==> src/rtl/sipo_pkg.sv <==
// Shared types and constants for the serial-in/parallel-out deserializer.
package sipo_pkg;

    localparam int SIPO_DEFAULT_WIDTH = 4;

    typedef enum logic [1:0] {
        IDLE   = 2'd0,
        SHIFT  = 2'd1,
        PARITY = 2'd2
    } sipo_state_e;

endpackage

==> src/rtl/sipo_shift_core.sv <==
// Shift register plus bit counter; start loads the first bit, shift appends MSB-first, clear zeroes both.
// Latency: state updates on the edge that qualifies the control.
// Backpressure: none, the controller decides when bits are consumed.
module sipo_shift_core #(
    parameter int WIDTH = 4,
    parameter int CW    = $clog2(WIDTH + 1)
) (
    input  logic             clk,
    input  logic             rst,
    input  logic             start_i,
    input  logic             shift_i,
    input  logic             clear_i,
    input  logic             bit_i,
    output logic [WIDTH-1:0] shreg_o,
    output logic [CW-1:0]    cnt_o
);

    logic [WIDTH-1:0] shreg_q, shreg_d;
    logic [CW-1:0]    cnt_q, cnt_d;

    always_comb begin
        shreg_d = shreg_q;
        cnt_d   = cnt_q;
        if (clear_i) begin
            shreg_d = '0;
            cnt_d   = '0;
        end else if (start_i) begin
            shreg_d = {{(WIDTH-1){1'b0}}, bit_i};
            cnt_d   = CW'(1);
        end else if (shift_i) begin
            shreg_d = WIDTH'({shreg_q, bit_i});
            cnt_d   = cnt_q + CW'(1);
        end
    end

    always_ff @(posedge clk or posedge rst) begin
        if (rst) begin
            shreg_q <= '0;
            cnt_q   <= '0;
        end else begin
            shreg_q <= shreg_d;
            cnt_q   <= cnt_d;
        end
    end

    assign shreg_o = shreg_q;
    assign cnt_o   = cnt_q;

endmodule

==> src/rtl/sipo_deserializer.sv <==
// Serial-to-parallel word assembler, MSB first; SIPO_PARITY_EN adds a trailing even-parity bit.
// Latency: word visible one cycle after its last bit (data or parity) is sampled.
// Backpressure: none on the serial side; an unaccepted word is overwritten and overrun pulses.
module sipo_deserializer
    import sipo_pkg::*;
#(
    parameter int WIDTH = SIPO_DEFAULT_WIDTH
) (
    input  logic             clk,
    input  logic             rst,
    input  logic             serial_in,
    input  logic             serial_valid,
    input  logic             frame_start,
    output logic [WIDTH-1:0] parallel_out,
    output logic             out_valid,
    input  logic             out_ready,
    output logic             overrun,
    output logic             parity_err
);

    localparam int             CW       = $clog2(WIDTH + 1);
    localparam logic [CW-1:0]  LAST_CNT = CW'(WIDTH - 1);

    sipo_state_e      state_q, state_d;
    logic [WIDTH-1:0] shreg;
    logic [CW-1:0]    cnt;

    logic             core_start, core_shift, core_clear;
    logic             word_done;
    logic [WIDTH-1:0] word_dat;

    logic [WIDTH-1:0] parallel_q, parallel_d;
    logic             out_valid_q, out_valid_d;
    logic             overrun_q, overrun_d;

    sipo_shift_core #(
        .WIDTH (WIDTH),
        .CW    (CW)
    ) u_core (
        .clk     (clk),
        .rst     (rst),
        .start_i (core_start),
        .shift_i (core_shift),
        .clear_i (core_clear),
        .bit_i   (serial_in),
        .shreg_o (shreg),
        .cnt_o   (cnt)
    );

    always_ff @(posedge clk or posedge rst) begin
        if (rst) state_q <= IDLE;
        else     state_q <= state_d;
    end

    always_comb begin
        state_d = state_q;
        case (state_q)
            IDLE: begin
                if (serial_valid && frame_start) state_d = SHIFT;
            end
            SHIFT: begin
                if (serial_valid && !frame_start && cnt == LAST_CNT) begin
`ifdef SIPO_PARITY_EN
                    state_d = PARITY;
`else
                    state_d = IDLE;
`endif
                end
            end
`ifdef SIPO_PARITY_EN
            PARITY: begin
                if (serial_valid) state_d = frame_start ? SHIFT : IDLE;
            end
`endif
            default: state_d = IDLE;
        endcase
    end

    // A frame_start bit restarts the frame from any state, dropping any partial word.
    always_comb begin
        core_start = serial_valid && frame_start;
        core_shift = serial_valid && !frame_start && (state_q == SHIFT);
`ifdef SIPO_PARITY_EN
        word_done  = serial_valid && !frame_start && (state_q == PARITY);
        word_dat   = shreg;
`else
        word_done  = core_shift && (cnt == LAST_CNT);
        word_dat   = WIDTH'({shreg, serial_in});
`endif
        core_clear = word_done;
    end

    always_comb begin
        parallel_d  = parallel_q;
        out_valid_d = out_valid_q;
        if (out_valid_q && out_ready) out_valid_d = 1'b0;
        if (word_done) begin
            parallel_d  = word_dat;
            out_valid_d = 1'b1;
        end
        overrun_d = word_done && out_valid_q && !out_ready;
    end

    always_ff @(posedge clk or posedge rst) begin
        if (rst) begin
            parallel_q  <= '0;
            out_valid_q <= 1'b0;
            overrun_q   <= 1'b0;
        end else begin
            parallel_q  <= parallel_d;
            out_valid_q <= out_valid_d;
            overrun_q   <= overrun_d;
        end
    end

`ifdef SIPO_PARITY_EN
    logic parity_err_q, parity_err_d;

    // Even parity: XOR over data plus parity bit is zero for a clean word.
    always_comb begin
        parity_err_d = parity_err_q;
        if (word_done) parity_err_d = (^shreg) ^ serial_in;
    end

    always_ff @(posedge clk or posedge rst) begin
        if (rst) parity_err_q <= 1'b0;
        else     parity_err_q <= parity_err_d;
    end

    assign parity_err = parity_err_q;
`else
    assign parity_err = 1'b0;
`endif

    assign parallel_out = parallel_q;
    assign out_valid    = out_valid_q;
    assign overrun      = overrun_q;

endmodule

==> config.mk <==
export PLATFORM = ihp-sg13g2
export DESIGN_NAME = sipo_deserializer
export DESIGN_NICKNAME = d
export VERILOG_FILES = /design/src/rtl/sipo_pkg.sv /design/src/rtl/sipo_shift_core.sv /design/src/rtl/sipo_deserializer.sv
export SDC_FILE = /design/constraint.sdc
export NUM_CORES = 1
export LEC_CHECK = 0
export ABC_CLOCK_PERIOD_IN_PS = 2660
export BUFFER_PORTS_ARGS = -buffer_cell sg13g2_buf_2
export CORE_AREA = 20 20 83 86
export CTS_CLUSTER_DIAMETER = 40
export DETAILED_ROUTE_END_ITERATION = 10
export DIE_AREA = 0 0 103 106
export GPL_ROUTABILITY_DRIVEN = 0
export SETUP_SLACK_MARGIN = 0.15
export SYNTH_ARGS = -nofsm -noshare
export SYNTH_HDL_FRONTEND = slang
export SYNTH_SLANG_ARGS = --single-unit
==> constraint.sdc <==
create_clock -name clk -period 2.66 [get_ports clk]
set_input_delay 0.266 -clock clk [delete_from_list [all_inputs] [get_ports clk]]
set_output_delay 0.266 -clock clk [all_outputs]
set_load 0.01 [all_outputs]
Word-level counts from Yosys, hierarchy flattened
Index checks and enable logic that the tools add are counted.
{"block": "op_classes", "n_addsub": 1, "muxes": 11, "n_eq_ne": 4, "n_reduce_logical": 14}
{"cell": "two-way mux 3 bit", "n": 6}
{"cell": "logical AND 1 bit", "n": 8}
{"cell": "two-way mux 2 bit", "n": 2}
{"cell": "inequality test 2 bit (second input constant)", "n": 2}
{"cell": "case mux 2 bit (2 select lines)", "n": 1}
{"cell": "adder 3 x 1 -> 3 bit (second input constant)", "n": 1}
{"cell": "equality test 3 x 2 -> 1 bit (second input constant)", "n": 1}
{"cell": "nonzero test 3 bit", "n": 1}
{"cell": "equality test 2 x 1 -> 1 bit (second input constant)", "n": 1}
{"cell": "zero test 1 bit", "n": 2}
{"cell": "zero test 2 bit", "n": 1}
{"cell": "two-way mux 1 bit", "n": 2}
{"cell": "AND reduction 2 bit", "n": 1}
{"cell": "nonzero test 2 bit", "n": 1}
{"block": "word_totals", "input_bits": 6, "regBits": 14, "output_inout_bits": 7}

Logic depth before layout (Yosys ltp)
Gate-level depths: netlist (run 1).
{"block": "depth", "depth_word": 6, "ltp_mapped": 4, "mapped_depth_nobuf": 3}

Hierarchy
A second synthesis (run 1) with hierarchy kept.
{"block": "unflattened", "hier_cells": 56, "hier_area_um2": 1106.8}
{"mod": "sipo_shift_core", "seq_area_each_um2": 342.9, "instances": 1, "cells_per_inst": 32, "area_each_um2": 577.0}
{"mod": "sipo_deserializer", "seq_area_each_um2": 342.9, "instances": 1, "cells_per_inst": 24, "area_each_um2": 529.8}

Worst setup path after synthesis (run 1)
No wires, ideal clock.
{"block": "synth_timing", "path_type": "input -> register", "start": "in serial_valid", "end": "reg parallel_q[0], in the netlist parallel_out[0]", "path_stages": 4, "arrival_time_ns": 0.772, "setup_time_ns": 0.122, "n_path_buf": 1, "path_slack_ns": 1.766, "path_cell_list": "nor2b_2 > and4_1 > buf_8 > mux2_1"}
{"block": "synth_via", "elab_chain_cells": 3}
{"item": "from (decl)", "line": "sipo_deserializer.sv:12", "text": "input logic serial_valid,"}
{"item": "logical AND 1 bit (2 in a row)", "line": "sipo_deserializer.sv:82", "text": "core_shift = serial_valid && !frame_start && (state_q == SHIFT);"}
{"item": "logical AND 1 bit", "line": "sipo_deserializer.sv:87", "text": "word_done = core_shift && (cnt == LAST_CNT);"}
{"item": "to (signal assigned)", "line": "sipo_deserializer.sv:110", "text": "parallel_q <= parallel_d;"}
{"item": "to (decl)", "line": "sipo_deserializer.sv:32", "text": "logic [WIDTH-1:0] parallel_q, parallel_d;"}
No other way between the ends.
A chain may end at the register's enable or synchronous reset.

Worst setup path after layout (run 1)
{"block": "layout_timing", "start": "reg u_core.cnt_q[1], in the netlist u_core.cnt_o[1]", "end": "reg parallel_q[3], in the netlist parallel_out[3]"}
{"block": "layout_via", "elab_chain_cells": 2}
{"item": "from (decl)", "line": "sipo_shift_core.sv:19", "text": "logic [CW-1:0] cnt_q, cnt_d;"}
{"item": "from (signal assigned)", "line": "sipo_shift_core.sv:42", "text": "cnt_q <= cnt_d;"}
{"item": "equality test 3 x 2 -> 1 bit", "line": "sipo_deserializer.sv:87"}
{"item": "logical AND 1 bit", "line": "sipo_deserializer.sv:87"}
No other way between the ends.

==> metrics.cfg, run 1 <==
[status]
status = finished, final reports clean

[logic_synthesis]
synth.top_cell.area_share_pct = 59.09
yosysSeqAreaShare_pct = 59.09
syn-cell-area_um2 = 1078
ys_top_cells_by_area = dfrbpq_1 (59%), mux2_1 (6.7%), o21ai_1 (5.9%)
syn-instance-count = 57
ys.flop_type = dfrbpq_1
avgSynthCellArea_um2 = 18.91
ys_warn_count = 1
ys_types = 19
ys_seq_elements = 13
ys_top_cells_by_count = dfrbpq_1 (13), inv_1 (8), o21ai_1 (7)
synth_top_area_cell = dfrbpq_1
syn_nets = 63
yosys.cell_count.top_type = dfrbpq_1

[timing]
maxSlewViolCount = 0
finalCriticalPeriod_ns = 0.9491
final_hold_viol_count = 0
slew_headroom_pct = 91.93
rsz0062_at_grt = no
fmaxAchievable_mhz = 1054
finalSetupViolations = 0
fin_skew_ns = 0.002072
final.setup.tns_ns = 0
drv_fanout = 0
fin_crit_sh_pct = 35.68
worstMarginPinSlew_ns = 0.2024

[setup_path]
critPathLaunchType = flip-flop
cp.required_ns = 2.72
end_kind = flip-flop
r2r-start = u_core.cnt_o[1]$_DFFE_PP0P_
worstSetupStartpoint = u_core.cnt_o[1]$_DFFE_PP0P_
criticalPathCategory = reg2reg
crit_fanout = 7
path_cells = nor2b_1 -> and4_1 -> mux2_1
worst_ep_arrival_time_ns = 1.00
cp_top_family = simple AND/OR/NAND/NOR gates
crit_buf_inv = 0
max_stage_delay_ns = 0.28
worst_path_max_delay_cell = and4_1

[global_route]
grt_pass1_wl_um = 2577
grt_pass1_vias = 432
overflow = 0
antenna_found_initial = 0
grt_max_degree = 9
track_usage_pct = 2.235

[cells_and_area]
finish.instance_area_um2 = 1170
drive_gt1_share_pct = 21.13
n_antenna_cell = 0
nNetsFinal = 78
synthToLayoutAreaGrowth_pct = 8.586
final_cells = 71
nFillCells = 258

[drt]
drt-pass1-iter-count = 2
finalWirelength_um = 1586
drcViolationCount = 0
via_per_inst = 5.479
wl_per_cell_um = 22.34
vias = 389
drtAntennaViolNets = 0
dr.first_iter.drc_count = 17

[floorplan]
ios = 13
core-area_um2 = 3774
die_w_um = 103
rows = 16
fp.dieH_um = 106
die_area_um2 = 10920
start_util_pct = 28.56
nWellTaps = 0

[hold_path]
hold_start = out_ready
hold_class = in2reg

[clocking]
cts_resized = 0
cts_buffer_depth = 2
cts_buffers = 3
hold_buffers = 0
clk_pin_slew_ns = 0.07
cts_sinks = 13
cts_setup_buffers = 0
cts-root-buf = buf_2
htree_levels = 1
clk_latency_ns = 0.16
cts_tree = built

[placed_design]
placed_area_um2 = 1138
io_buffers = 11
dpl.hpwl_um = 1275
dp.cells = 67

[power]
pwr-share-seq_pct = 70.5
power_switching_mw = 0.1010
intPower_mw = 0.3978
vdd_ir_drop_max_v = 0.001076
power.leakage_nw = 166.3
power_mw = 0.4990
swShare_pct = 20.25
p_per_area_nw_per_um2 = 426.4
p_comb_share_pct = 17.5
clkPwrFrac_pct = 12.0

[job]
max_cap_viol_count = 0

[metal layers]
layer	routed length [um]	share of wire [%]	GRT usage (%)	vias to the layer above
Metal1	-	-	-	225
Metal3	805	51	4.147	0
Metal4	0	0	0	0
Metal5	0	0	0	-
Metal2	780	49	4.874	164
[cells by family (layout without fill, tap and decap cells)]
group / after synthesis / count (layout) / share of synthesized area, %
simple gates: 17 / 17 / 14.98
flops: 13 / 13 / 59.09
compound gates: 11 / 11 / 9.424
buf+inv: 11 / 25 / 9.091
mux: 4 / 4 / 6.734
other cells: 1 / 1 / 0.6734
[per-stage QoR]
step           worst slack [ns]  hold WS [ns]  util (%)
3_3_place_gp              1.604        0.2762     30.14
4_1_cts                   1.697        0.2910     31.01
3_5_place_dp              1.570        0.2795     30.14
5_1_grt                   1.627        0.2897     31.01
2_1_floorplan             1.766        0.2595         -
6_report                  1.711        0.2981     31.01
[layout by cell type (no fill, tap or decap), types with 2 or more instances in the layout]
cell type | Yosys | routed
nand2b_1 | 2 | 2
dfrbpq_1 | 13 | 13
inv_1 | 8 | 9
mux2_1 | 4 | 4
nor2b_1 | 2 | 2
buf_1 | 1 | 2
nand3_1 | 4 | 4
a21oi_1 | 3 | 3
buf_2 | 0 | 14
nand2_1 | 3 | 3
o21ai_1 | 7 | 7
[flip-flops by register name, indices dropped and copies added, names as in the netlist]
name,flops
state_q,1
overrun,1
out_valid,1
u_core.cnt_o,3
parallel_out,4
u_core.shreg_o,3
[worst reg2reg max path, stage delays in order, from the launching register on]
cell      delay [ns]
dfrbpq_1        0.24
nor2b_1         0.12
and4_1          0.28
mux2_1          0.20
[area by class of cell]
type	count	area [um2]	share of cell area (%)
multi-input combinational	32	335.7	28.68
inverter	8	43.55	3.721
tie	1	7.258	0.6202
clock buffer	3	27.22	2.326
sequential	13	636.9	54.42
timing repair buffer	13	114.3	9.767
clock inverter	1	5.443	0.4651
[worst paths after layout]
check	endpoint	slack [ns]	cells past startpoint
worst max register to register	parallel_out[3]$_DFFE_PP0P_	1.71	3
worst max-delay path	parallel_out[3]$_DFFE_PP0P_	1.71	3
worst min register to register	u_core.shreg_o[2]$_DFFE_PP0P_	0.30	2
worst min-delay path	overrun$_DFF_PP0_	0.30	3
max in group asynchronous	parallel_out[3]$_DFFE_PP0P_	1.96	3
min in group asynchronous	overrun$_DFF_PP0_	0.46	2
[power groups by stage]
stage,Clock [mW],Combinational (mW),Sequential [mW]
global placement,0,0.0879,0.356
global route,0.0678,0.0988,0.357
CTS,0.0633,0.0896,0.353
floorplan,0,0.0632,0.358
finish,0.0596,0.0875,0.352
detailed placement,0,0.0894,0.359
(Power assumes the default switching activity.)
==> inputs of run 2 (changes only) <==
--- a/config.mk
+++ b/config.mk
@@ -5,7 +5,7 @@
 export SDC_FILE = /design/constraint.sdc
 export NUM_CORES = 1
 export LEC_CHECK = 0
-export ABC_CLOCK_PERIOD_IN_PS = 2660
+export ABC_CLOCK_PERIOD_IN_PS = 800
 export BUFFER_PORTS_ARGS = -buffer_cell sg13g2_buf_2
 export CORE_AREA = 20 20 83 86
 export CTS_CLUSTER_DIAMETER = 40
==> constraint.sdc (replaced) <==
create_clock -name clk -period 0.8 [get_ports clk]
set_input_delay 0.08 -clock clk [delete_from_list [all_inputs] [get_ports clk]]
set_output_delay 0.08 -clock clk [all_outputs]
set_load 0.01 [all_outputs]
==> run 2 against run 1 <==
The flow now finishes with violations (setup timing); worst hold slack got worse by 0.20 ns; sequential cell count unchanged; maximum frequency increased by 18%; largest power group unchanged.
==> metrics.cfg, run 2 (synthesis gave the netlist of run 1 again) <==
[status]
status = finished, violations left
failed_checks = setup timing

[setup_path]
rr_endpoint = parallel_out[2]$_DFFE_PP0P_
r2r-start = u_core.cnt_o[1]$_DFFE_PP0P_
worst_ep_arrival_time_ns = 0.86
crit_fanout = 5
cp.required_ns = 0.86
critPathLaunchType = flip-flop
worstRegToRegCells = 3
end_kind = flip-flop
criticalPathCategory = reg2reg
rrSetupSlack_ns = -0.004

[timing]
final.setup.tns_ns = -0.004202
worst_hold_slack_ns = 0.09722
finalCriticalPeriod_ns = 0.8038
fin_skew_ns = 0.005324
worstMarginPinSlew_ns = 0.1848
slew_headroom_pct = 92.63
finalSetupViolations = 2
maxSlewViolCount = 0
fin_ws_ns = -0.003803
final_hold_viol_count = 0
drv_fanout = 0
fin_crit_sh_pct = 100.5
rsz0062_at_grt = yes
fmaxAchievable_mhz = 1244

[floorplan]
nWellTaps = 0
ios = 13
start_util_pct = 28.56
rows = 16
fp.dieH_um = 106
core-area_um2 = 3774
die_area_um2 = 10920
die_w_um = 103

[clocking]
clk_latency_ns = 0.17
cts-root-buf = buf_2
cts_tree = built
cts_buffers = 3
cts_sinks = 13
clk_pin_slew_ns = 0.07
htree_levels = 1
cts_buffer_depth = 2

[cells_and_area]
drive_gt1_share_pct = 34.57
layout_common_cells = buf_2 (16), inv_1 (9), dfrbpq_1 (9)
n_antenna_cell = 0
nNetsFinal = 88
synthToLayoutAreaGrowth_pct = 22.73
post-route-util_pct = 35.05
mostFrequentLayoutCell = buf_2
nFillCells = 252
finish.instance_area_um2 = 1323
final_cells = 81
largest_reg_flops = 4

[placed_design]
dp.cells = 75
dpl.hpwl_um = 1328
post-place-ws_ns = -0.01384
placed_area_um2 = 1203
io_buffers = 11

[global_route]
track_usage_pct = 2.283
grt_pass1_wl_um = 2721
antenna_found_initial = 0
grt_max_degree = 8
overflow = 0
grt_pass1_vias = 471

[drt]
via_per_inst = 5.210
finalWirelength_um = 1663
vias = 422
wl_per_cell_um = 20.53
drt-pass1-iter-count = 3
drtAntennaViolNets = 0
drcViolationCount = 0
dr.first_iter.drc_count = 7

[hold_path]
hold_path_depth = 2
hold_start = serial_in
hold_class = in2reg
hold_path_end = parallel_out[0]$_DFFE_PP0P_

[power]
p_per_area_nw_per_um2 = 1356
vdd_ir_drop_max_v = 0.01373
power_mw = 1.794
power.leakage_nw = 159.2

[job]
max_cap_viol_count = 0

==> run 2: cell types whose count changed in the layout (fill, tap and decap cells not counted), sizes merged <==
cell | previous run | this run
buf | 16 | 26
==> run 2: report_power, final <==
group          internal (mW)  switching [mW]
registers               1.10          0.0630
logic                  0.242           0.180
clock network         0.0791           0.128
==> run 2: worst max-delay path by stage <==
stage,from,end,slack [ns],cells after the start
floorplan,u_core.cnt_o[1]$_DFFE_PP0P_,parallel_out[0]$_DFFE_PP0P_,0.02,4
global placement,serial_valid,parallel_out[3]$_DFFE_PP0P_,0.0002,4
detailed placement,serial_valid,out_valid$_DFFE_PP0P_,-0.01,5
CTS,u_core.cnt_o[1]$_DFFE_PP0P_,out_valid$_DFFE_PP0P_,-0.007,4
global route,u_core.cnt_o[1]$_DFFE_PP0P_,parallel_out[2]$_DFFE_PP0P_,-0.04,3
finish,u_core.cnt_o[1]$_DFFE_PP0P_,parallel_out[2]$_DFFE_PP0P_,-0.004,3
==> run 2: repair_timing <==
| item | 4_1_cts | 5_1_grt |
|---|---|---|
| endpoints found under the setup margin | 13 | 13 |
| pin swaps | 3 | 6 |
| hold endpoints to repair | 0 | 0 |
| cloned | 0 | 0 |
| hold buffers | 0 | 0 |
| resized for setup | 4 | 8 |
| setup buffers | 2 | 0 |
==> run 2: worst max-delay path, cell delays in order (launching register included) <==
cell and delay, ns:
dfrbpq_2 0.20, nor2b_2 0.09, and4_2 0.22, mux2_1 0.18
==> run 2: cell type report <==
class                      count  area [um2]  area share (%)
tie                            1       7.258          0.5487
sequential                    13       644.1           48.70
clock inverter                 1       5.443          0.4115
inverter                       8       43.55           3.292
timing repair buffer          23       239.5           18.11
clock buffer                   3       27.22           2.058
multi-input combinational     32       355.6           26.89
==> run 2: routing by layer <==
| layer | vias to the layer above | track usage [%] | wire length (um) |
|---|---|---|---|
| Metal3 | 0 | 3.818 | 784 |
| Metal2 | 174 | 5.563 | 878 |
| Metal1 | 248 | - | - |
| Metal4 | 0 | 0 | 0 |
| Metal5 | - | 0 | 0 |
==> inputs of run 3 (changes only) <==
--- a/config.mk
+++ b/config.mk
@@ -5,6 +5,7 @@
 export SDC_FILE = /design/constraint.sdc
 export NUM_CORES = 1
 export LEC_CHECK = 0
+export ABC_AREA = 1
 export ABC_CLOCK_PERIOD_IN_PS = 800
 export BUFFER_PORTS_ARGS = -buffer_cell sg13g2_buf_2
 export CORE_AREA = 20 20 83 86
==> run 3 against run 2 <==
The run now ends clean; die area is the same; critical path depth rose by 3; design area shrank 0.55%; maximum frequency up 6.4%; worst hold slack lost 0.067 ns; core utilization decreased by 0.19 points; non-clock buffer count down 1; register-to-register slack gained 0.05 ns; cell count up 16%; largest power group unchanged; highest routed layer is now Metal4.
==> metrics.cfg, run 3 <==
[status]
status = finished, final reports clean

[global_route]
grt_pass1_wl_um = 3002
grt_pass1_vias = 507
overflow = 0
track_usage_pct = 2.553
antenna_found_initial = 0
grt_max_degree = 9

[cells_and_area]
drive_gt1_share_pct = 30.85
synthToLayoutAreaGrowth_pct = 20.43
n_antenna_cell = 0
nNetsFinal = 101
nFillCells = 255
final_cells = 94
multi_input_area_um2 = 355.6
mostFrequentLayoutCell = buf_2
largest_reg_flops = 4
seq_area_um2 = 640.5
layout_common_cells = buf_2 (17), nand2_1 (15), inv_1 (14)
finish.instance_area_um2 = 1315

[setup_path]
worst_ep_arrival_time_ns = 0.82
cp.required_ns = 0.87
worst_path_max_delay_cell = dfrbpq_2
worstRegToRegCells = 6
r2r-start = state_q[0]$_DFFE_PP0P_
worst_path_most_repeated_cell = nand2_2
crit_fanout = 4
end_kind = flip-flop
criticalPathCategory = reg2reg
max_stage_delay_ns = 0.21
critPathLaunchType = flip-flop
rrSetupSlack_ns = 0.04
cp_top_family = simple AND/OR/NAND/NOR gates
rr_endpoint = u_core.shreg_o[0]$_DFFE_PP0P_
path_cells = nand2_2 -> nor2_2 -> nand2_2 -> buf_2 -> inv_2 -> o21ai_1
crit_buf_inv = 2

[floorplan]
nWellTaps = 0
die_w_um = 103
rows = 16
ios = 13
core-area_um2 = 3774
start_util_pct = 28.94
fp.dieH_um = 106
die_area_um2 = 10920

[drt]
vias = 494
finalWirelength_um = 1816
wl_per_cell_um = 19.32
via_per_inst = 5.255
drt-pass1-iter-count = 3
drcViolationCount = 0
drtAntennaViolNets = 0
dr.first_iter.drc_count = 28

[logic_synthesis]
ys_top_cells_by_count = nand2_1 (15), inv_1 (14), dfrbpq_1 (13)
yosysSeqAreaShare_pct = 58.31
ys_warn_count = 1
synth.top_cell.area_share_pct = 58.31
synth_top_area_cell = dfrbpq_1
ys_seq_elements = 13
yosys.cell_count.top_type = nand2_1
syn-cell-area_um2 = 1092
syn-instance-count = 70
ys_types = 14
ys.flop_type = dfrbpq_1
syn_nets = 76
avgSynthCellArea_um2 = 15.60
ys_top_cells_by_area = dfrbpq_1 (58%), nand2_1 (10%), o21ai_1 (7.5%)

[hold_path]
hold_start = out_ready
hold_class = in2reg
hold_path_end = overrun$_DFF_PP0_
hold_path_depth = 2

[clocking]
clk_latency_ns = 0.17
clk_pin_slew_ns = 0.07
cts_sinks = 13
hold_buffers = 0
htree_levels = 1
cts_buffer_depth = 2
cts_buffers = 3
cts-root-buf = buf_2
cts_tree = built

[power]
power.leakage_nw = 157.9
vdd_ir_drop_max_v = 0.006492
p_per_area_nw_per_um2 = 1256

[placed_design]
dp.cells = 84
placed_area_um2 = 1216
io_buffers = 11
dpl.hpwl_um = 1388
post-place-ws_ns = 0.03823

[timing]
final.setup.tns_ns = 0
finalCriticalPeriod_ns = 0.7553
worstMarginPinSlew_ns = 0.2039
drv_fanout = 0
slew_headroom_pct = 91.87
fin_ws_ns = 0.04467
fin_crit_sh_pct = 94.42
rsz0062_at_grt = yes
finalSetupViolations = 0
final_hold_viol_count = 0
fmaxAchievable_mhz = 1324
maxSlewViolCount = 0
fin_skew_ns = 0.003919
worst_hold_slack_ns = 0.03036

[job]
max_cap_viol_count = 0

==> run 3: cell count changes after synthesis, moves of 2 or more <==
cell,before,now
nor2_2,0,2
o21ai_1,7,9
nand2b_1,2,0
nand2_1,3,15
buf_8,2,0
mux2_1,4,0
nand2_2,0,4
inv_1,8,14
==> run 3: area by class of cell <==
type                            instances  share of cell area [%]
Inverter                               14                   5.931
Clock inverter                          1                  0.4138
Tie cell                                1                  0.5517
Multi-Input combinational cell         40                   27.03
Clock buffer                            3                   2.069
Timing Repair Buffer                   22                   15.31
Sequential cell                        13                   48.69
==> run 3: timing repair <==
action / in CTS / in global routing
setup endpoints to repair: 11 / 13
setup buffers: 5 / 1
pin swaps: 2 / 2
gates resized for setup: 4 / 2
==> run 3: worst max path at each step <==
stage                                 from  depth (start not counted)                       endpoint
floorplan           state_q[0]$_DFFE_PP0P_                          5    parallel_out[0]$_DFFE_PP0P_
global placement    state_q[0]$_DFFE_PP0P_                          5    parallel_out[3]$_DFFE_PP0P_
detailed placement  state_q[0]$_DFFE_PP0P_                          6  u_core.shreg_o[0]$_DFFE_PP0P_
CTS                 state_q[0]$_DFFE_PP0P_                          5    parallel_out[1]$_DFFE_PP0P_
global route        state_q[0]$_DFFE_PP0P_                          6  u_core.shreg_o[0]$_DFFE_PP0P_
finish              state_q[0]$_DFFE_PP0P_                          6  u_core.shreg_o[0]$_DFFE_PP0P_
==> run 3: report_power, final <==
part / total (mW) / switching [mW] / internal [mW]
sequential: 1.14 / 0.0527 / 1.09
combinational: 0.304 / 0.170 / 0.134
clock: 0.209 / 0.130 / 0.0792
==> run 3: logic make-up (layout without fill, tap and decap cells) <==
kind of cell	count (synthesis)	after routing	synth area share [%]
buffers and inverters	16	40	8.970
flip-flops	13	13	58.31
AO/OA/AOI/OAI	11	11	9.136
AND/OR/NAND/NOR	29	29	22.92
other	1	1	0.6645
==> run 3: routing by layer <==
| layer | wire length, um | global-route usage (%) | share of wire (%) |
|---|---|---|---|
| Metal4 | 50 | 0.04598 | 2.8 |
| Metal5 | 0 | 0 | 0 |
| Metal2 | 998 | 6.667 | 55 |
| Metal3 | 768 | 3.917 | 42 |
==> run 3: per-stage QoR <==
step / power [mW] / util, %
floorplan: 1.318 / -
CTS: 1.659 / 34.57
finish: 1.653 / 34.86
global placement: 1.429 / 32.21
detailed placement: 1.439 / 32.21
global route: 1.727 / 34.86
